**config.mk**
```make
export PLATFORM = asap7
export DESIGN_NAME = tx_gearbox_6632
export DESIGN_NICKNAME = d
export VERILOG_FILES = /design/src/rtl/gearbox_pkg.sv /design/src/rtl/gb_seq_counter.sv /design/src/rtl/tx_gearbox_6632.sv
export SDC_FILE = /design/constraint.sdc
export NUM_CORES = 1
export LEC_CHECK = 0
export BUFFER_PORTS_ARGS = -buffer_cell BUFx3_ASAP7_75t_R
export CAP_MARGIN = 15
export CORE_MARGIN = 1.5
export CORE_UTILIZATION = 50
export CORNER = BC
export DETAILED_ROUTE_END_ITERATION = 8
export PLACE_DENSITY = 0.73
export SETUP_SLACK_MARGIN = 15.0
export SKIP_LAST_GASP = 1
export SLEW_MARGIN = 20
export SYNTH_ARGS = -nofsm -noshare
export SYNTH_HDL_FRONTEND = slang
export SYNTH_SLANG_ARGS = --single-unit
export TNS_END_PERCENT = 30
```
**constraint.sdc**
```tcl
# times in ps, capacitances in fF
create_clock -name i_txc -period 240 [get_ports i_txc]
set_input_delay 24 -clock i_txc [delete_from_list [all_inputs] [get_ports i_txc]]
set_output_delay 24 -clock i_txc [all_outputs]
set_load 1 [all_outputs]
```
**src/rtl/gearbox_pkg.sv**
```systemverilog
// Shared constants and block type for the 66b->32b TX gearbox.
// Latency: n/a (types and constants only).
// Backpressure: n/a; the gearbox paces its source through block_req/pause.
package gearbox_pkg;

  localparam int SEQ_LEN  = 33;               // cycles per gearbox period
  localparam int SEQ_MAX  = SEQ_LEN - 1;      // last sequence value (idle cycle)
  localparam int BLOCK_W  = 66;               // sync header + payload
  localparam int OUT_W    = 32;               // transceiver word width
  localparam int BUF_W    = 128;              // bit accumulator width
  localparam int MAX_FILL = OUT_W + BLOCK_W - 2;  // peak occupancy: 30 residual + 66 new
  localparam int SEQ_W    = 6;
  localparam int CNT_W    = 7;

  localparam logic [SEQ_W-1:0] SEQ_LAST = SEQ_W'(SEQ_MAX);

  // Header sits in the low bits so it is shifted out ahead of the payload.
  typedef struct packed {
    logic [63:0] d;
    logic [1:0]  h;
  } block66_t;

  typedef logic [BUF_W-1:0] acc_t;

  // Zero-extend a block to accumulator width and place it above the residual bits.
  function automatic acc_t place_block(input block66_t blk, input logic [CNT_W-1:0] cnt);
    acc_t ext;
    ext = {{(BUF_W-BLOCK_W){1'b0}}, blk};
    return ext << cnt;
  endfunction

endpackage

```
**src/rtl/gb_seq_counter.sv**
```systemverilog
// Gearbox sequence counter: counts 0..32 while enabled, decodes block request and pause.
// Latency: block_req combinational from seq; pause_next is one cycle ahead of the pause cycle.
// Backpressure: none accepted; enable low holds the count at 0.
module gb_seq_counter
  import gearbox_pkg::*;
(
  input  logic             clk,
  input  logic             rst_n,
  input  logic             enable,
  output logic [SEQ_W-1:0] seq,
  output logic             block_req,
  output logic             pause_next
);

  // Period counter: restarts at 0 whenever the gearbox is disabled.
  always_ff @(posedge clk or negedge rst_n) begin
    if (!rst_n) begin
      seq <= '0;
    end else if (!enable) begin
      seq <= '0;
    end else if (seq == SEQ_LAST) begin
      seq <= '0;
    end else begin
      seq <= seq + SEQ_W'(1);
    end
  end

  // One block every even cycle except the idle cycle at the end of the period.
  assign block_req  = enable && (seq < SEQ_LAST) && !seq[0];
  // Next cycle is the idle cycle; the top registers this into the pause output.
  assign pause_next = enable && (seq == SEQ_LAST - SEQ_W'(1));

endmodule

```
**src/rtl/tx_gearbox_6632.sv**
```systemverilog
// TX gearbox packing 66-bit blocks into 32-bit words; optional checker under TX_GEARBOX_CHECK_EN.
// Latency: header bit 0 of the block sampled at seq N reaches o_gb_data[0] at N+1.
// Backpressure: encoder is paced by o_block_req and held on the idle cycle by o_tx_pause.
module tx_gearbox_6632
  import gearbox_pkg::*;
(
  input  logic             i_txc,
  input  logic             i_reset_n,
  input  logic             i_enable,
  input  logic [63:0]      i_txd,
  input  logic [1:0]       i_tx_header,
  output logic             o_block_req,
  output logic             o_tx_pause,
  output logic [OUT_W-1:0] o_gb_data,
  output logic [SEQ_W-1:0] o_gb_seq
`ifdef TX_GEARBOX_CHECK_EN
  ,
  output logic             o_gb_err
`endif
);

  logic [SEQ_W-1:0] seq;
  logic             block_req;
  logic             pause_next;

  block66_t         blk;
  acc_t             acc_q;
  acc_t             acc_ld;
  logic [CNT_W-1:0] cnt_q;
  logic [CNT_W-1:0] cnt_ld;
  logic [CNT_W-1:0] cnt_next;

  gb_seq_counter u_seq (
    .clk        (i_txc),
    .rst_n      (i_reset_n),
    .enable     (i_enable),
    .seq        (seq),
    .block_req  (block_req),
    .pause_next (pause_next)
  );

  assign blk         = {i_txd, i_tx_header};
  assign o_block_req = block_req;
  assign o_gb_seq    = seq;

  // Merge the requested block above the residual bits, then account for one word out.
  always_comb begin
    acc_ld = acc_q;
    cnt_ld = cnt_q;
    if (block_req) begin
      acc_ld = acc_q | place_block(blk, cnt_q);
      cnt_ld = cnt_q + CNT_W'(BLOCK_W);
    end
    cnt_next = cnt_ld - CNT_W'(OUT_W);
  end

  // Emit the low word each enabled cycle; disabling discards any partial block.
  always_ff @(posedge i_txc or negedge i_reset_n) begin
    if (!i_reset_n) begin
      acc_q      <= '0;
      cnt_q      <= '0;
      o_gb_data  <= '0;
      o_tx_pause <= 1'b0;
    end else if (!i_enable) begin
      acc_q      <= '0;
      cnt_q      <= '0;
      o_gb_data  <= '0;
      o_tx_pause <= 1'b0;
    end else begin
      o_gb_data  <= acc_ld[OUT_W-1:0];
      acc_q      <= acc_ld >> OUT_W;
      cnt_q      <= cnt_next;
      o_tx_pause <= pause_next;
    end
  end

`ifdef TX_GEARBOX_CHECK_EN
  // Sticky fill error: overfill, underflow, or residue left over when the period wraps.
  always_ff @(posedge i_txc or negedge i_reset_n) begin
    if (!i_reset_n) begin
      o_gb_err <= 1'b0;
    end else if (!i_enable) begin
      o_gb_err <= 1'b0;
    end else if ((cnt_ld > CNT_W'(MAX_FILL)) ||
                 (cnt_ld < CNT_W'(OUT_W)) ||
                 ((seq == SEQ_LAST) && (cnt_next != '0))) begin
      o_gb_err <= 1'b1;
    end
  end
`endif

endmodule

```
**asap7_excerpts/config.mk**
```make
# Excerpt of asap7/config.mk
# The design's config.mk overrides what is set with ?=.
export DONT_USE_CELLS          = *x1p*_ASAP7* *xp*_ASAP7*
export DONT_USE_CELLS          += SDF* ICG*
export MIN_ROUTING_LAYER       ?= M2
export MIN_CLK_ROUTING_LAYER   ?= M4
export MAX_ROUTING_LAYER       ?= M7
```
**asap7_excerpts/tech.lef**
```lef
# Excerpt of asap7/lef/asap7_tech_1x_201209.lef
LAYER M1
  TYPE ROUTING ;
  DIRECTION VERTICAL ;
  PITCH 0.036 ;
  WIDTH 0.018 ;
END M1
LAYER M2
  TYPE ROUTING ;
  DIRECTION HORIZONTAL ;
  WIDTH 0.018 ;
  PITCH 0.045 0.036 ;
END M2
LAYER M3
  TYPE ROUTING ;
  DIRECTION VERTICAL ;
  PITCH 0.036 ;
  WIDTH 0.018 ;
END M3
LAYER M4
  TYPE ROUTING ;
  DIRECTION HORIZONTAL ;
  PITCH 0.048 ;
  WIDTH 0.024 ;
END M4
LAYER M5
  TYPE ROUTING ;
  DIRECTION VERTICAL ;
  PITCH 0.048 ;
  WIDTH 0.024 ;
END M5
LAYER M6
  TYPE ROUTING ;
  DIRECTION HORIZONTAL ;
  PITCH 0.064 ;
  WIDTH 0.032 ;
END M6
LAYER M7
  TYPE ROUTING ;
  DIRECTION VERTICAL ;
  PITCH 0.064 ;
  WIDTH 0.032 ;
  TYPE ROUTING ;
  DIRECTION VERTICAL ;
END M7
# Excerpt of asap7/lef/asap7sc7p5t_28_R_1x_220121a.lef
SITE asap7sc7p5t
  CLASS CORE ;
  SIZE 0.054 BY 0.270 ;
END asap7sc7p5t
```
**asap7_excerpts/setRC.tcl**
```tcl
# Excerpt of asap7/setRC.tcl
# Resistance in kohm and capacitance in fF, per um of wire. Final timing uses extracted values instead.
set_layer_rc -layer M2 -resistance 4.62311E-02 -capacitance 1.84542E-01
set_layer_rc -layer M3 -resistance 3.63251E-02 -capacitance 1.53955E-01
set_layer_rc -layer M4 -resistance 2.03083E-02 -capacitance 1.89434E-01
set_layer_rc -layer M5 -resistance 1.93005E-02 -capacitance 1.71593E-01
set_layer_rc -layer M6 -resistance 1.18619E-02 -capacitance 1.76146E-01
set_layer_rc -layer M7 -resistance 1.25311E-02 -capacitance 1.47030E-01
set_wire_rc -signal -resistance 3.23151E-02 -capacitance 1.73323E-01
set_wire_rc -clock -resistance 5.13971E-02 -capacitance 1.44549E-01
```
**asap7_excerpts/cells.lib**
```liberty
/* Parts of the Liberty data used for synthesis and timing (excerpt, values as in the source). It
   holds, for a selection of cell families, the type with the most instances after synthesis of the
   first run. It also covers part of the worst setup path after synthesis of the first run. Some of
   that path's arcs have their delay table, with only the index points near the path's slews and
   loads. Of an arc's conditions, only those that set its delay on the path are kept. All files have
   the units and conditions of the first. Other cells, attributes and tables are omitted. */
/* asap7/lib/NLDM/asap7sc7p5t_AO_RVT_FF_nldm_211120.lib.gz */
library (asap7sc7p5t_AO_RVT_FF_nldm_211120) {
  delay_model : table_lookup;
  capacitive_load_unit (1,ff);
  leakage_power_unit : "1pW";
  time_unit : "1ps";
  voltage_unit : "1V";
  nom_temperature : 0;
  nom_voltage : 0.77;
  operating_conditions (PVT_0P77V_0C) {
    process : 1;
    temperature : 0;
    voltage : 0.77;
  }
  lu_table_template (delay_template_7x7_x1) {
    variable_1 : input_net_transition;
    variable_2 : total_output_net_capacitance;
  }
  cell (AOI21x1_ASAP7_75t_R) {
    area : 0.11664;
    pin (Y) {
      direction : output;
      function : "(!A1 * !B) + (!A2 * !B)";
      timing () {
        related_pin : "A2";
        timing_sense : negative_unate;
        timing_type : combinational;
        cell_fall (delay_template_7x7_x1) {
          index_1 ("5, 10, 20, 40");
          index_2 ("0.72, 1.44, 2.88, 5.76");
          values ( \
            "6.04325, 7.53782, 10.4532, 16.2292", \
            "6.92913, 8.51255, 11.4528, 17.2284", \
            "8.257, 10.0469, 13.3079, 19.2672", \
            "10.0276, 12.2812, 16.0728, 22.8223" \
          );
        }
      }
    }
    pin (A1) {
      direction : input;
      capacitance : 1.23979;
      rise_capacitance : 1.22328;
      fall_capacitance : 1.23979;
    }
    pin (A2) {
      direction : input;
      capacitance : 1.08977;
      rise_capacitance : 1.08884;
      fall_capacitance : 1.08977;
    }
    pin (B) {
      direction : input;
      capacitance : 1.24162;
      rise_capacitance : 1.24162;
      fall_capacitance : 1.23913;
    }
  }
}
/* asap7/lib/NLDM/asap7sc7p5t_INVBUF_RVT_FF_nldm_220122.lib.gz */
library (asap7sc7p5t_INVBUF_RVT_FF_nldm_211120) {
  lu_table_template (delay_template_7x7_x1) {
    variable_1 : input_net_transition;
    variable_2 : total_output_net_capacitance;
  }
  cell (BUFx12f_ASAP7_75t_R) {
    area : 0.26244;
    pin (Y) {
      direction : output;
      function : "A";
      timing () {
        related_pin : "A";
        timing_sense : positive_unate;
        timing_type : combinational;
        cell_fall (delay_template_7x7_x1) {
          index_1 ("10, 20");
          index_2 ("5.76, 11.52");
          values ( \
            "13.8548, 15.603", \
            "16.8647, 18.6264" \
          );
        }
      }
    }
    pin (A) {
      direction : input;
      capacitance : 2.60175;
      rise_capacitance : 2.60175;
      fall_capacitance : 2.59691;
    }
  }
  cell (INVx1_ASAP7_75t_R) {
    area : 0.04374;
    leakage_power () {
      value : 32.6162;
    }
    pin (Y) {
      direction : output;
      function : "!A";
    }
    pin (A) {
      direction : input;
      capacitance : 0.683716;
      rise_capacitance : 0.683678;
      fall_capacitance : 0.683716;
    }
  }
  cell (INVx3_ASAP7_75t_R) {
    area : 0.0729;
    pin (Y) {
      direction : output;
      function : "!A";
      timing () {
        related_pin : "A";
        timing_sense : negative_unate;
        timing_type : combinational;
        cell_rise (delay_template_7x7_x1) {
          index_1 ("5, 10");
          index_2 ("5.76, 11.52");
          values ( \
            "8.23892, 13.3623", \
            "9.95335, 15.153" \
          );
        }
      }
    }
    pin (A) {
      direction : input;
      capacitance : 1.95945;
      rise_capacitance : 1.95867;
      fall_capacitance : 1.95945;
    }
  }
}
/* asap7/lib/NLDM/asap7sc7p5t_OA_RVT_FF_nldm_211120.lib.gz */
library (asap7sc7p5t_OA_RVT_FF_nldm_211120) {
  lu_table_template (delay_template_7x7_x1) {
    variable_1 : input_net_transition;
    variable_2 : total_output_net_capacitance;
  }
  cell (OA211x2_ASAP7_75t_R) {
    area : 0.11664;
    leakage_power () {
      value : 109.87;
    }
    pin (Y) {
      direction : output;
      function : "(A1 * B * C) + (A2 * B * C)";
      timing () {
        related_pin : "C";
        timing_sense : positive_unate;
        timing_type : combinational;
        when : "(A1 * A2 * B)";
        cell_fall (delay_template_7x7_x1) {
          index_1 ("5, 10");
          index_2 ("1.44, 2.88");
          values ( \
            "27.1437, 30.0481", \
            "28.6706, 31.5883" \
          );
        }
      }
    }
    pin (A1) {
      direction : input;
      capacitance : 0.541166;
      rise_capacitance : 0.536639;
      fall_capacitance : 0.541166;
    }
    pin (A2) {
      direction : input;
      capacitance : 0.570419;
      rise_capacitance : 0.570067;
      fall_capacitance : 0.570419;
    }
    pin (B) {
      direction : input;
      capacitance : 0.437017;
      rise_capacitance : 0.437017;
      fall_capacitance : 0.430291;
    }
    pin (C) {
      direction : input;
      capacitance : 0.447261;
      rise_capacitance : 0.447261;
      fall_capacitance : 0.439142;
    }
  }
}
/* asap7/lib/NLDM/asap7sc7p5t_SIMPLE_RVT_FF_nldm_211120.lib.gz */
library (asap7sc7p5t_SIMPLE_RVT_FF_nldm_250407) {
  lu_table_template (delay_template_7x7) {
    variable_1 : input_net_transition;
    variable_2 : total_output_net_capacitance;
  }
  cell (NOR2x1_ASAP7_75t_R) {
    area : 0.08748;
    pin (Y) {
      direction : output;
      function : "(!A * !B)";
      timing () {
        related_pin : "B";
        timing_sense : negative_unate;
        timing_type : combinational;
        cell_rise (delay_template_7x7) {
          index_1 ("10, 20, 40");
          index_2 ("0.72, 1.44");
          values ( \
            "7.35075, 9.4301", \
            "9.11875, 11.9025", \
            "11.4874, 15.1058" \
          );
        }
      }
    }
    pin (A) {
      direction : input;
      capacitance : 1.08944;
      rise_capacitance : 1.05275;
      fall_capacitance : 1.08944;
    }
    pin (B) {
      direction : input;
      capacitance : 1.10419;
      rise_capacitance : 1.10419;
      fall_capacitance : 1.10223;
    }
  }
  cell (OR4x1_ASAP7_75t_R) {
    area : 0.10206;
    pin (Y) {
      direction : output;
      function : "(A) + (B) + (C) + (D)";
      timing () {
        related_pin : "D";
        timing_sense : positive_unate;
        timing_type : combinational;
        cell_fall (delay_template_7x7) {
          index_1 ("10, 20, 40");
          index_2 ("0.72, 1.44");
          values ( \
            "26.2724, 29.148", \
            "27.7786, 30.6621", \
            "30.1552, 33.0999" \
          );
        }
      }
    }
    pin (A) {
      direction : input;
      capacitance : 0.65693;
      rise_capacitance : 0.65693;
      fall_capacitance : 0.65538;
    }
    pin (B) {
      direction : input;
      capacitance : 0.613645;
      rise_capacitance : 0.602144;
      fall_capacitance : 0.613645;
    }
    pin (C) {
      direction : input;
      capacitance : 0.612334;
      rise_capacitance : 0.599666;
      fall_capacitance : 0.612334;
    }
    pin (D) {
      direction : input;
      capacitance : 0.630443;
      rise_capacitance : 0.61667;
      fall_capacitance : 0.630443;
    }
  }
}
/* asap7/lib/NLDM/asap7sc7p5t_SEQ_RVT_FF_nldm_220123.lib */
library (asap7sc7p5t_SEQ_RVT_FF_nldm_220123) {
  cell (DFFASRHQNx1_ASAP7_75t_R) {
    area : 0.37908;
    leakage_power () {
      value : 190.671;
    }
    pin (QN) {
      direction : output;
      function : "IQN";
    }
    pin (CLK) {
      direction : input;
      capacitance : 0.503152;
      rise_capacitance : 0.503152;
      fall_capacitance : 0.502958;
    }
    pin (D) {
      direction : input;
      capacitance : 0.623429;
      rise_capacitance : 0.623429;
      fall_capacitance : 0.620511;
    }
    pin (RESETN) {
      direction : input;
      capacitance : 0.802909;
      rise_capacitance : 0.802909;
      fall_capacitance : 0.800303;
    }
    pin (SETN) {
      direction : input;
      capacitance : 1.16446;
      rise_capacitance : 1.16211;
      fall_capacitance : 1.16446;
    }
    ff (IQN,IQNN) {
      clear : "!SETN";
      clocked_on : "CLK";
      next_state : "!D";
      preset : "!RESETN";
    }
  }
}
```
## After elaboration in Yosys (flattened, before gate mapping)

Index checks and enable logic that the tools add are counted.

| storage, ports and cells | value |
|---|---|
| word-level logic and storage cells | 25 |
| bits of input ports | 69 |
| output and inout bits | 40 |
| flip-flop bits (word level) | 174 |

| operators by class | value |
|---|---|
| magnitude comparators | 1 |
| shifts and indexed selects | 1 |
| multiplexer cells | 8 |
| $add $sub $neg | 3 |
| reduce and logical (&&, ||, !) cells | 4 |
| bitwise gates (word level) | 1 |
| equal/unequal tests | 2 |

Operators by type and width:

| cell | count |
|---|---|
| $mux 128 | 1 |
| $or 128x128->128 | 1 |
| $shl 66x7->128 | 1 |
| $mux 96 | 1 |
| $mux 32 | 1 |
| $mux 7 | 2 |
| $mux 6 | 2 |
| $add 7x7->7 const B | 1 |
| $sub 7x6->7 const B | 1 |
| $add 6x1->6 const B | 1 |
| $eq 6x5->1 const B | 1 |
| $eq 6x6->1 const B | 1 |
| $lt 6x6->1 const B | 1 |
| $logic_and 1x1->1 | 3 |
| $logic_not 1->1 | 1 |
| $mux 1 | 1 |

## Depth between registers and ports, before layout

Gate-level depths: netlist of the first run.

| logic depth | value |
|---|---|
| depth in word-level cells | 6 |
| depth in mapped cells | 10 |
| depth with buffers taken out | 8 |

## Modules after synthesis

Synthesis of the first run repeated with hierarchy kept, for this count alone.

| second synthesis, totals | value |
|---|---|
| cells, all modules | 1445 |
| area, all modules | 186.041 µm² |

By module, submodules not included:

| module | area each (µm²) | sequential area each (µm²) | cells an instance | times used |
|---|---|---|---|---|
| tx_gearbox_6632 | 181.521 | 51.176 | 1413 | 1 |
| gb_seq_counter | 4.520 | 2.274 | 32 | 1 |

## Worst setup path before layout of the first run

Ideal clock, no wire load.

| timing | value |
|---|---|
| path type | reg2reg |
| start | register cnt_q[1] |
| end | register acc_q[76] |
| required time | 225.3 ps |
| setup time | 14.7 ps |
| path buffers | 3 |
| arrival time | 219.8 ps |
| clock period less this slack | 234.4 ps |
| cell stages (with the launch flop) | 11 |
| path slack | 5.6 ps |
| path through | DFFASRHQNx1 -> BUFx6f -> BUFx12f -> INVx3 -> BUFx6f -> AOI21x1 -> OA211x2 -> OR4x1 -> OA211x2 -> NOR2x1 -> OA21x2 |

| on the way | value |
|---|---|
| word-level cells in the longest chain between the ends | 4 |

Ends and longest elaborated chain:

| item | RTL line | text |
|---|---|---|
| start, declared | tx_gearbox_6632.sv:29 | `logic [CNT_W-1:0] cnt_q;` |
| start signal, assigned | tx_gearbox_6632.sv:72 | `cnt_q <= cnt_next;` |
| $shl 66x7->128 | gearbox_pkg.sv:29 | `return ext << cnt;` |
| $or 128x128->128 | tx_gearbox_6632.sv:51 | `acc_ld = acc_q \| place_block(blk, cnt_q);` |
| $mux 128 | tx_gearbox_6632.sv:50 | `if (block_req) begin` |
| $mux 96 | tx_gearbox_6632.sv:64 | `end else if (!i_enable) begin` |
| end signal, assigned | tx_gearbox_6632.sv:71 | `acc_q <= acc_ld >> OUT_W;` |
| end, declared | tx_gearbox_6632.sv:27 | `acc_t acc_q;` |

Every way passes these cells.

## Worst setup path in the final report of the first run

| timing | value |
|---|---|
| start | register cnt_q[1] |
| end | register acc_q[63] |

Same word-level chain as after synthesis.

## Use of the excerpt's cells after synthesis of the first run

Cells by type:

| cell | count | area of all instances (µm²) |
|---|---|---|
| INVx1 | 153 | 6.692 |
| DFFASRHQNx1 | 141 | 53.450 |
| OA211x2 | 137 | 15.980 |
| NOR2x1 | 49 | 4.287 |
| AOI21x1 | 48 | 5.599 |
| OR4x1 | 8 | 0.816 |
| BUFx12f | 1 | 0.262 |
| INVx3 | 1 | 0.073 |
| other types (35) | 861 | 88.049 |
| all cells | 1399 | 175.208 |

## Cell delays on the worst setup path before layout of the first run

Ideal clock, no wire load.

| start of the path | value |
|---|---|
| path type | reg2reg |
| clock arrival at the launching flip-flop | 0.0 ps |

Arc by arc:

| cell | arc | edges | slew at the input (ps) | fanout | output load (fF) | arc delay (ps) |
|---|---|---|---|---|---|---|
| DFFASRHQNx1 | CLK -> QN | rise -> fall | 0.0 | 1 | 1.33 | 38.3 |
| BUFx6f | A -> Y | fall -> fall | 18.3 | 7 | 8.71 | 19.0 |
| BUFx12f | A -> Y | fall -> fall | 11.1 | 10 | 11.52 | 15.9 |
| INVx3 | A -> Y | fall -> rise | 9.4 | 6 | 6.30 | 10.2 |
| BUFx6f | A -> Y | rise -> rise | 14.7 | 10 | 11.67 | 18.6 |
| AOI21x1 | A2 -> Y | rise -> fall | 15.2 | 4 | 2.85 | 12.3 |
| OA211x2 | A2 -> Y | fall -> fall | 18.0 | 3 | 1.85 | 26.8 |
| OR4x1 | D -> Y | fall -> fall | 12.4 | 1 | 0.44 | 25.5 |
| OA211x2 | C -> Y | fall -> fall | 8.5 | 2 | 2.20 | 29.8 |
| NOR2x1 | B -> Y | fall -> rise | 13.2 | 1 | 0.61 | 7.6 |
| OA21x2 | A1 -> Y | rise -> rise | 9.6 | 1 | 0.62 | 15.7 |

| at the end point | value |
|---|---|
| arrival time | 219.8 ps |
| required time | 225.3 ps |
| path slack | 5.6 ps |

==> results.md, run 1 <==
- Final setup margin: -20.17 ps
- Cells traversed along the worst timing path: BUFx6f -> BUFx12f -> NAND2x1 -> OA211x2 -> OR3x1 -> OA211x2 -> AOI21x1 -> AO32x1 -> AO222x2
- Post-synthesis share of cell area spent on full adders, half adders and majority gates: 0%
- Post-synth top area cell: DFFASRHQNx1_ASAP7_75t_R
- Launch instance of the worst register-to-register path: cnt_q[1]
- Ant. Diodes: 0
- XOR/XNOR Fraction of Synth Area: 0.4577%
- Net switching component of the power: 1.338 mW
- Period utilisation layout: 108.4%
- Main combinational cell family by area after synthesis: compound AO/OA/AOI/OAI gates
- Slowest-stage cell, CP: DFFASRHQNx1_ASAP7_75t_R
- Starting Density: 51.08%
- Actual transition at the worst max-transition pin: 226.0 ps
- Count leader, synth: INVx1_ASAP7_75t_R
- Number of nets at the end of the flow: 1812
- Final count of pins violating max slew: 0
- Leading post-synthesis cells by cell area: DFFASRHQNx1_ASAP7_75t_R 31%, OA211x2_ASAP7_75t_R 9.1%, OA21x2_ASAP7_75t_R 7.0%
- Overall track demand over capacity in global routing: 13.49%
- WL per Instance: 2.876 um
- Family of cells with the greatest summed delay on the critical path: compound AO/OA/AOI/OAI gates
- Fmax: 3.844 GHz
- Violated checks: negative setup slack
- Clock-pin slew of the registers on the worst-case setup and hold paths: 16 ps
- Flip-flop cell with the highest count after synthesis: DFFASRHQNx1_ASAP7_75t_R
- Critical R2R Capture: acc_q[63]
- Clock tree from TritonCTS: built
- Simple-Gate Fraction of Synth Area: 21.55%
- Die area: 471.7 um^2
- Result of the run: finished with violations
- Maximum fanout encountered on the critical timing path: 25
- R2r setup slk: -20 ps
- Clock buffers created by TritonCTS: 17
- Final estimated routing congestion in global placement: 0.6702
- Part of the Yosys area used for sequential elements: 30.51%
- Worst-case headroom to the max-slew limit: 29.38%
- Maximum clock insertion buffer count: 2
- Cell-internal power: 1.978 mW
- Clock group share of total power: 26.7%
- Count of yosys warnings during synthesis: 1
- Proportion of layout cells with a drive suffix above 1: 41.97%
- Seq cells post-synth: 141
- Switching share of power: 40.34%
- Compound-Gate Fraction of Synth Area: 38.16%
- Data required, critical path: 289 ps
- Critical Path AT: 309 ps
- Area Overhead vs Synth: 19.71%
- # rows: 68
- Fin util: 61.14%
- Area share of the largest cell type after synthesis: 30.51%
- Buffer cell driving the clock tree root: BUFx4_ASAP7_75t_R
- Sequential power share: 21.5%
- Final clock skew: 5.090 ps
- Count of endpoints failing setup in the final report: 110
- Number of distinct library cells after synthesis: 43
- Final std cell area, no fill: 209.7 um^2
- Peak supply drop: 6.010 mV
- 1st-iter DRT viols: 623
- Worst Reg2Reg Path Length in Cells: 9
- Most repeated library cell on the critical path: OA211x2_ASAP7_75t_R
- Areal power density over the cells: 15810 nW/um^2
- Proportion of synthesized flip-flops having asynchronous set or reset: 100.0%
- Max-Cap Viols: 0
- DRC Markers: 0
- Post-placement setup slack: -13.24 ps
- Static leakage power: 122.2 nW
- Total via count after detailed routing: 16077
- Core Region: 343.0 um^2
- Worst min path class: input port to asynchronous set/reset pin
- Mean post-synth cell area: 0.1252 um^2
- CP max stage delay: 43 ps
- Most frequent cells after synthesis: 153 x INVx1_ASAP7_75t_R, 141 x DFFASRHQNx1_ASAP7_75t_R, 137 x OA211x2_ASAP7_75t_R
- Post-layout total power: 3.316 mW
- Setup Crit Path Kind: flop to flop
- H-tree depth: 4
- ANT nets after route: 0
- PortBufs: 108
- Vias in the first global route: 13818
- Hold violation count in the final report: 0
- Post-route minimum period: 260.2 ps
- RSZ-0062 raised after global routing: yes
- Via density per instance: 8.497
- Die Width: 21.72 um
- Cell count after synthesis: 1399
- Category of the worst setup path capture point: flop
- Area of the mapped netlist: 175.2 um^2
- Area after DPL: 203.0 um^2
- Part of the total power dissipated in combinational logic: 51.8%
- Kind of start point of the critical path: flop
- Hpwl dp: 4278 um
- Iteration count of the initial detailed-routing pass: 4
- Source-to-sink clock delay at the later pin of the worst-skew pair: 65 ps
- Drt total wl: 5441 um
- Sum of overflow across all layers after global routing: 0
- Wire length of the first global-routing pass: 8069 um
- Clk sinks: 141
- Number of I/O pins: 109
- Sum of buffers and inverters on the critical path: 2
- Pin count of the biggest net entering global routing: 59
- Die extent in y: 21.72 um
## sequential cells by signal, indices dropped and copies added (netlist names)
name / cells
o_tx_pause: 1
acc_q: 96
o_gb_data: 32
cnt_q: 6
u_seq.seq: 6
## through the flow
stage / setup TNS, ps / hold slack (ps) / std cells
finish: -1065 / 3.946 / 1892
global placement: -137.9 / 33.12 / 1849
global route: -1786 / 2.782 / 1892
CTS: -433.9 / 2.971 / 1892
floorplan: 0 / 7.097 / 1539
detailed placement: -222.7 / 33.74 / 1849
## per-layer routing
| metal | up-vias | GRT usage [%] | wire (um) |
|---|---|---|---|
| M7 | - | 0 | 0 |
| M6 | 0 | 0 | 0 |
| M5 | 6 | 3.124 | 158 |
| M4 | 170 | 4.779 | 925 |
| M3 | 1759 | 26.48 | 2580 |
| M2 | 8543 | 31.51 | 1776 |
| M1 | 5599 | - | - |
## worst max-delay path by stage
stage / start / endpoint / slack (ps) / depth (start not counted)
finish: cnt_q[1] / acc_q[63] / -20 / 9
global route: cnt_q[1] / acc_q[46] / -27 / 9
CTS: cnt_q[1] / acc_q[22] / -12 / 9
detailed placement: cnt_q[2] / acc_q[63] / -13 / 8
global placement: cnt_q[2] / acc_q[63] / -11 / 8
floorplan: cnt_q[1] / acc_q[76] / 9 / 10
## cell usage in the layout, fill, tap and decap left out, types with 32 or more instances in the layout
cell,synthesis,final
BUFx3_ASAP7_75t_R,19,259
INVx1_ASAP7_75t_R,153,149
DFFASRHQNx1_ASAP7_75t_R,141,141
TIEHIx1_ASAP7_75t_R,1,141
OA211x2_ASAP7_75t_R,137,137
NAND2x1_ASAP7_75t_R,122,122
OA21x2_ASAP7_75t_R,121,121
OR3x1_ASAP7_75t_R,87,87
AO21x1_ASAP7_75t_R,71,67
AND2x2_ASAP7_75t_R,64,63
NOR2x1_ASAP7_75t_R,49,49
AOI21x1_ASAP7_75t_R,48,48
AND3x1_ASAP7_75t_R,42,42
AO32x1_ASAP7_75t_R,39,39
BUFx6f_ASAP7_75t_R,7,32
## worst reg2reg max path, stage delays in order, from the launching register on
cell                     delay [ps]
DFFASRHQNx1_ASAP7_75t_R          43
BUFx6f_ASAP7_75t_R               21
BUFx12f_ASAP7_75t_R              26
NAND2x1_ASAP7_75t_R              16
OA211x2_ASAP7_75t_R              27
OR3x1_ASAP7_75t_R                25
OA211x2_ASAP7_75t_R              29
AOI21x1_ASAP7_75t_R              15
AO32x1_ASAP7_75t_R               23
AO222x2_ASAP7_75t_R              18
## power groups by stage
stage	Sequential, mW	Clock, mW	Combinational, mW
2_1_floorplan	0.721	0	1.26
3_3_place_gp	0.725	0	1.66
3_5_place_dp	0.727	0	1.67
4_1_cts	0.714	0.879	1.69
5_1_grt	0.717	0.907	1.76
6_report	0.713	0.886	1.72
## cell type report
type | count | area, um^2
Sequential cell | 141 | 53.45
Clock buffer | 21 | 3.922
Timing Repair Buffer | 301 | 28.43
Fill cell | 1884 | 133.3
Multi-Input combinational cell | 987 | 105.6
Tie cell | 141 | 6.167
Tap cell | 136 | 3.966
Clock inverter | 11 | 1.414
Inverter | 154 | 6.838
## logic make-up after synthesis
logic type | after synthesis
flip-flops | 141
AO/OA/AOI/OAI | 563
AND/OR/NAND/NOR | 419
buffers and inverters | 270
other | 1
XOR/XNOR | 5
## repair_timing
item / 4_1_cts / 5_1_grt
hold endpoints to repair: 27 / 0
setup buffers: 3 / 0
endpoints found under the setup margin: 127 / 129
gates cloned: 1 / 0
gates resized for setup: 11 / 1
hold buffers: 7 / 0
pin swaps: 6 / 0
(Power assumes the default switching activity.)
==> inputs of run 2 (changes only) <==
Settings changed: PLACE_DENSITY 0.73 to 0.81.
==> run 2 against run 1 <==
Effect of this change:
- the flow still finishes with violations (negative setup slack)
- die area unchanged
- total power decreased by 0.15%
- global-route usage decreased by 0.36 points
- critical path type unchanged
- largest cell class unchanged
==> results.md, run 2 (synthesis results as in run 1) <==
- 1st-iter DRT viols: 510 (-18%)
- Hold violation count in the final report: 0 (unchanged)
- Clk sinks: 141 (unchanged)
- Areal power density over the cells: 16010 nW/um^2 (+1.3%)
- Hold EP: acc_q[33]
- Core Region: 343.0 um^2 (unchanged)
- Kind of start point of the critical path: flop
- Cell-internal power: 2.014 mW (+1.8%)
- Final count of pins violating max slew: 0 (unchanged)
- Final setup margin: -17.99 ps (+2.180 ps)
- # rows: 68 (unchanged)
- Post-CTS Repair Setup Buffers: 0 (-3)
- Slowest-stage cell, CP: DFFASRHQNx1_ASAP7_75t_R
- Max FFs per register: 96 (unchanged)
- Fmax: 3.876 GHz (+0.85%)
- Result of the run: finished with violations
- Net switching component of the power: 1.297 mW (-3.0%)
- Hpwl dp: 4134 um (-3.4%)
- ANT nets after route: 0 (unchanged)
- Drt total wl: 5295 um (-2.7%)
- Switching share of power: 39.18% (-1.2 points)
- Pin count of the biggest net entering global routing: 70 (+19%)
- Post-route minimum period: 258.0 ps (-2.180 ps)
- Launch instance of the worst register-to-register path: cnt_q[1]
- Buffer cell driving the clock tree root: BUFx4_ASAP7_75t_R
- Critical R2R Capture: acc_q[63]
- WL per Instance: 2.848 um (-0.96%)
- Critical Path AT: 307 ps (-2 ps)
- Final estimated routing congestion in global placement: 0.6317 (-5.7%)
- Clock-pin slew of the registers on the worst-case setup and hold paths: 14 ps (about the same)
- Source-to-sink clock delay at the later pin of the worst-skew pair: 64 ps (about the same)
- Wire length of the first global-routing pass: 7891 um (-2.2%)
- Setup TNS: -711.5 ps (+353.9 ps)
- Sequential power share: 21.5% (about the same)
- Max-Cap Viols: 0 (unchanged)
- Final clock skew: 4.480 ps (-0.6096 ps)
- Number of nets at the end of the flow: 1779 (-1.8%)
- Proportion of layout cells with a drive suffix above 1: 40.57% (-1.4 points)
- Cells traversed along the worst timing path: BUFx6f -> BUFx3 -> BUFx3 -> OA211x2 -> AO21x1 -> OA211x2 -> AOI21x1 -> AO32x1 -> AO222x2
- DRC Markers: 0 (unchanged)
- Total via count after detailed routing: 16022 (-0.34%)
- RSZ-0062 raised after global routing: yes
- Number of filler cells placed in the layout: 1796 (-4.7%)
- Maximum fanout encountered on the critical timing path: 23 (-8.0%)
- Peak supply drop: 6.166 mV (+2.6%)
- Starting Density: 51.08% (unchanged)
- Area Overhead vs Synth: 18.01%
- Worst-case headroom to the max-slew limit: 36.35% (+7.0 points)
- R2r setup slk: -18 ps (+2 ps)
- Die extent in y: 21.72 um (unchanged)
- Wire length on M3: 2576 um (-0.16%)
- Post-placement setup slack: -7.030 ps (+6.215 ps)
- Hold-critical path depth: 4
- Leading cell type in the layout, fill and taps excluded: BUFx3_ASAP7_75t_R
- Biggest registers after layout: acc_q x96, o_gb_data x32
- Part of the total power dissipated in combinational logic: 50.4% (-1.4 points)
- Final-layout worst hold slack: 0.8356 ps (-3.111 ps)
- Worst Reg2Reg Path Length in Cells: 9 (unchanged)
- Register ranked first by flip-flop count: acc_q
- Routed length on M4: 956 um (+3.4%)
- Sum of overflow across all layers after global routing: 0 (unchanged)
- Overall track demand over capacity in global routing: 13.13% (-0.36 points)
- PortBufs: 108 (unchanged)
- Die area: 471.7 um^2 (unchanged)
- Actual transition at the worst max-transition pin: 203.7 ps (-22.31 ps)
- Clock buffers created by TritonCTS: 17 (unchanged)
- Count of endpoints failing setup in the final report: 94 (-15%)
- Number of I/O pins: 109 (unchanged)
- Maximum clock insertion buffer count: 2 (unchanged)
- Data required, critical path: 289 ps (about the same)
- Post-layout total power: 3.311 mW (-0.15%)
- Clock group share of total power: 28.0% (+1.3 points)
- Static leakage power: 119.0 nW (-2.6%)
- Category of the worst setup path capture point: flop
- Period utilisation layout: 107.5% (-0.91 points)
- Violated checks: negative setup slack
- Clock tree from TritonCTS: built
- Iteration count of the initial detailed-routing pass: 5 (+1)
- Leading cell types in the layout, fill and taps excluded: 224 x BUFx3_ASAP7_75t_R, 150 x INVx1_ASAP7_75t_R, 141 x DFFASRHQNx1_ASAP7_75t_R, 141 x TIEHIx1_ASAP7_75t_R, 137 x OA211x2_ASAP7_75t_R
- Setup Crit Path Kind: flop to flop
- M2 routed wirelength after detailed routing: 1619 um (-8.8%)
- CP max stage delay: 43 ps (about the same)
- Hold path startpoint: i_enable
- Final std cell area, no fill: 206.8 um^2 (-1.4%)
- Ant. Diodes: 0 (unchanged)
- Area after DPL: 200.9 um^2 (-1.1%)
- H-tree depth: 4 (unchanged)
- Vias in the first global route: 13713 (-0.76%)
- Worst min path class: input port to flop
- Via density per instance: 8.619 (+1.4%)
- Die Width: 21.72 um (unchanged)
-- run 2: cell types whose count changed in the layout (fill, tap and decap cells not counted), moves of 2 or more --
cell                      before  now
AO21x1_ASAP7_75t_R            67   70
BUFx12_ASAP7_75t_R             1    3
AO21x2_ASAP7_75t_R             5    2
BUFx3_ASAP7_75t_R            259  224
BUFx12f_ASAP7_75t_R            2    0
CKINVDCx5p33_ASAP7_75t_R       2    0
-- run 2: worst max-delay path by stage --
| stage | startpoint | endpoint | slack (ps) | cells past startpoint |
|---|---|---|---|---|
| after CTS | cnt_q[1] | acc_q[55] | -10 | 9 |
| after detailed placement | cnt_q[1] | acc_q[63] | -7 | 9 |
| final | cnt_q[1] | acc_q[63] | -18 | 9 |
| after floorplan | cnt_q[1] | acc_q[76] | 9 | 10 |
| after global routing | cnt_q[1] | acc_q[63] | -21 | 9 |
| after global placement | cnt_q[1] | acc_q[55] | -4 | 9 |
-- run 2: power groups by stage --
stage / logic [mW] / clock network [mW] / registers [mW]
after floorplan: 1.26 / 0 / 0.721
after global placement: 1.62 / 0 / 0.724
after detailed placement: 1.63 / 0 / 0.726
after CTS: 1.64 / 0.926 / 0.714
after global routing: 1.71 / 0.956 / 0.716
final: 1.67 / 0.929 / 0.713
-- run 2: layout make-up --
class	instances	area (um^2)	area share, %
inverter	154	6.823	3.300
multi-input combinational	987	105.4	51.00
timing repair buffer	268	25.66	12.41
clock buffer	25	4.636	2.242
tap	136	3.966	1.918
sequential	141	53.45	25.85
clock inverter	7	0.6124	0.2962
tie	141	6.167	2.983
-- run 2: timing repair --
action | in CTS | in global routing
cloned | 0 | 0
hold buffers | 8 | 0
setup endpoints to repair | 127 | 129
resized for setup | 3 | 0
hold endpoints to repair | 37 | 0
-- run 2: metal layers --
metal	vias to the layer above	track usage (%)	share of wire, %
M5	6	2.629	2.5
M6	2	0.1303	0.17
M2	8481	30.23	31
M7	-	0.03556	0.019
M4	181	4.552	18
M3	1819	26.45	49
M1	5533	-	-
-- run 2: metrics by stage --
| step | util (%) | cells |
|---|---|---|
| after floorplan | - | 1539 |
| final | 60.27 | 1859 |
| after CTS | 60.27 | 1859 |
| after detailed placement | 58.56 | 1819 |
| after global routing | 60.27 | 1859 |
| after global placement | 58.56 | 1819 |
-- run 2: critical path: cells and delay by family (launching register included) --
family,cells,cell delay [ps]
AO/OA/AOI/OAI,6,122
buffers and inverters,3,70
flip-flops,1,43
==> inputs of run 3 (changes only) <==
Settings changed: HOLD_SLACK_MARGIN set to 6.0, PLACE_DENSITY 0.81 to 0.73.
==> run 3 against run 2 <==
Effect of this change:
- the flow still finishes with violations (negative setup slack)
- hold slack gained 2.9 ps
- critical endpoint is now acc_q[27]
- register-to-register slack lost 3 ps
- sequential power is essentially flat
- maximum frequency shrank 1.0%
- clock skew grew 0.88 ps
==> results.md, run 3 (synthesis results as in run 1) <==
- Result of the run: finished with violations
- Violated checks: negative setup slack
- Number of nets at the end of the flow: 1813 (+1.9%)
- Data required, critical path: 286 ps (-3 ps)
- Hold violation count in the final report: 0 (unchanged)
- Overall track demand over capacity in global routing: 13.50% (+0.36 points)
- Via density per instance: 8.519 (-1.2%)
- Period utilisation layout: 108.6% (+1.1 points)
- Drt total wl: 5462 um (+3.2%)
- Maximum fanout encountered on the critical timing path: 16 (-30%)
- Clock buffers created by TritonCTS: 17 (unchanged)
- Cell count after placement: 1849 (+1.6%)
- Iteration count of the initial detailed-routing pass: 6 (+1)
- Worst-case headroom to the max-slew limit: 33.05% (-3.3 points)
- Proportion of layout cells with a drive suffix above 1: 42.00% (+1.4 points)
- Worst Reg2Reg Path Length in Cells: 9 (unchanged)
- Count of endpoints failing setup in the final report: 115 (+22%)
- RSZ-0062 raised after global routing: yes
- Die Width: 21.72 um (unchanged)
- Post-route minimum period: 260.7 ps (+2.671 ps)
- ANT nets after route: 0 (unchanged)
- Pin count of the biggest net entering global routing: 59 (-16%)
- Vias in the first global route: 13824 (+0.81%)
- Starting Density: 51.08% (unchanged)
- Max FFs per register: 96 (unchanged)
- Most Used Layer, Global Route: M2
- PortBufs: 108 (unchanged)
- Total via count after detailed routing: 16126 (+0.65%)
- M2 Usage GRT: 31.51% (+1.3 points)
- Fin util: 61.17% (+0.89 points)
- Clock-pin slew of the registers on the worst-case setup and hold paths: 16 ps (about the same)
- Critical Path AT: 307 ps (about the same)
- Ant. Diodes: 0 (unchanged)
- Final setup margin: -20.66 ps (-2.671 ps)
- Die extent in y: 21.72 um (unchanged)
- Maximum clock insertion buffer count: 2 (unchanged)
- Sum of overflow across all layers after global routing: 0 (unchanged)
- Wire length of the first global-routing pass: 8071 um (+2.3%)
- R2r setup slk: -21 ps (-3 ps)
- Buffer cell driving the clock tree root: BUFx4_ASAP7_75t_R
- Final clock skew: 5.359 ps (+0.8790 ps)
- Register ranked first by flip-flop count: acc_q
- Setup Crit Path Kind: flop to flop
- 1st-iter DRT viols: 609 (+19%)
- Category of the worst setup path capture point: flop
- Final estimated routing congestion in global placement: 0.6702 (+6.1%)
- WL per Instance: 2.885 um (+1.3%)
- Kind of start point of the critical path: flop
- # rows: 68 (unchanged)
- Biggest registers after layout: acc_q x96, o_gb_data x32
- Clock tree from TritonCTS: built
- DRC Markers: 0 (unchanged)
- Core Region: 343.0 um^2 (unchanged)
- Max-Cap Viols: 0 (unchanged)
- Leading cell type in the layout, fill and taps excluded: BUFx3_ASAP7_75t_R
- Peak supply drop: 6.007 mV (-2.6%)
- Area Overhead vs Synth: 19.76%
- Actual transition at the worst max-transition pin: 214.2 ps (+10.56 ps)
- Area after DPL: 203.0 um^2 (+1.1%)
- Die area: 471.7 um^2 (unchanged)
- Worst min path class: input port to asynchronous set/reset pin
- Leading cell types in the layout, fill and taps excluded: 259 x BUFx3_ASAP7_75t_R, 149 x INVx1_ASAP7_75t_R, 141 x DFFASRHQNx1_ASAP7_75t_R, 141 x TIEHIx1_ASAP7_75t_R, 137 x OA211x2_ASAP7_75t_R
- Number of I/O pins: 109 (unchanged)
- Static leakage power: 122.2 nW (+2.7%)
- Final count of pins violating max slew: 0 (unchanged)
- Hpwl dp: 4278 um (+3.5%)
- Grt M4 use: 4.771% (+0.22 points)
- Final std cell area, no fill: 209.8 um^2 (+1.5%)
- Source-to-sink clock delay at the later pin of the worst-skew pair: 65 ps (about the same)
- Clk sinks: 141 (unchanged)
- Fmax: 3.836 GHz (-1.0%)
- H-tree depth: 4 (unchanged)
- Areal power density over the cells: 15810 nW/um^2 (-1.3%)
- Launch instance of the worst register-to-register path: cnt_q[1]
- Setup TNS: -1126 ps (-414.0 ps)
- Critical R2R Capture: acc_q[27]
- Post-layout total power: 3.317 mW (+0.17%)
- M3 layer usage reported by global route: 26.51% (+0.069 points)
- Non-filler instance count after layout: 1893 (+1.8%)
==> run 3: cell count changes in the layout (fill, tap and decap cells not counted), sizes merged <==
cell,previous run,this run
INV,161,163
CKINVDC,0,2
BUF,293,323
==> run 3: layer usage <==
| metal | vias to the layer above | routed length [um] |
|---|---|---|
| M1 | 5601 | - |
| M2 | 8556 | 1766 |
| M3 | 1762 | 2579 |
| M4 | 198 | 935 |
| M5 | 9 | 174 |
| M6 | 0 | 6 |
| M7 | - | 0 |
==> run 3: what timing repair did <==
action,4_1_cts,5_1_grt
setup endpoints to repair,127,129
setup buffers,3,0
pin swaps,6,0
hold endpoints to repair,28,0
hold buffers,8,0
gates resized for setup,11,1
gates cloned,1,0
==> run 3: power breakdown <==
group / switching (mW) / total [mW] / leakage [nW] / internal (mW)
clock network: 0.403 / 0.885 / 4.43 / 0.482
registers: 0.0366 / 0.713 / 14.5 / 0.676
logic: 0.898 / 1.72 / 103 / 0.821
==> run 3: layout make-up <==
type / count / area, um^2
Clock buffer: 21 / 3.922
Clock inverter: 11 / 1.414
Fill cell: 1884 / 133.2
Inverter: 154 / 6.838
Multi-Input combinational cell: 987 / 105.6
Sequential cell: 141 / 53.45
Tap cell: 136 / 3.966
Tie cell: 141 / 6.167
Timing Repair Buffer: 302 / 28.50
==> run 3: how the worst max path moves through the flow <==
stage,to,slack (ps),startpoint,cells past startpoint
after detailed placement,acc_q[63],-13,cnt_q[2],8
after floorplan,acc_q[76],9,cnt_q[1],10
after global routing,acc_q[46],-27,cnt_q[1],9
after CTS,acc_q[22],-12,cnt_q[1],9
after global placement,acc_q[63],-11,cnt_q[2],8
final,acc_q[27],-21,cnt_q[1],9
==> run 3: critical path, cell delays in order, from the launching register on <==
cell                     delay, ps
DFFASRHQNx1_ASAP7_75t_R         43
BUFx6f_ASAP7_75t_R              21
BUFx3_ASAP7_75t_R               30
NAND2x1_ASAP7_75t_R             10
OA211x2_ASAP7_75t_R             26
AO21x1_ASAP7_75t_R              18
OA21x2_ASAP7_75t_R              21
AO22x1_ASAP7_75t_R              19
AO221x1_ASAP7_75t_R             29
OAI22x1_ASAP7_75t_R             13
==> run 3: through the flow <==
stage          worst slack, ps  hold slack [ps]
3_5_place_dp            -13.24            33.74
4_1_cts                 -12.11            6.008
3_3_place_gp            -11.13            33.12
2_1_floorplan            8.889            7.097
5_1_grt                 -26.51            7.119
6_report                -20.66            3.758
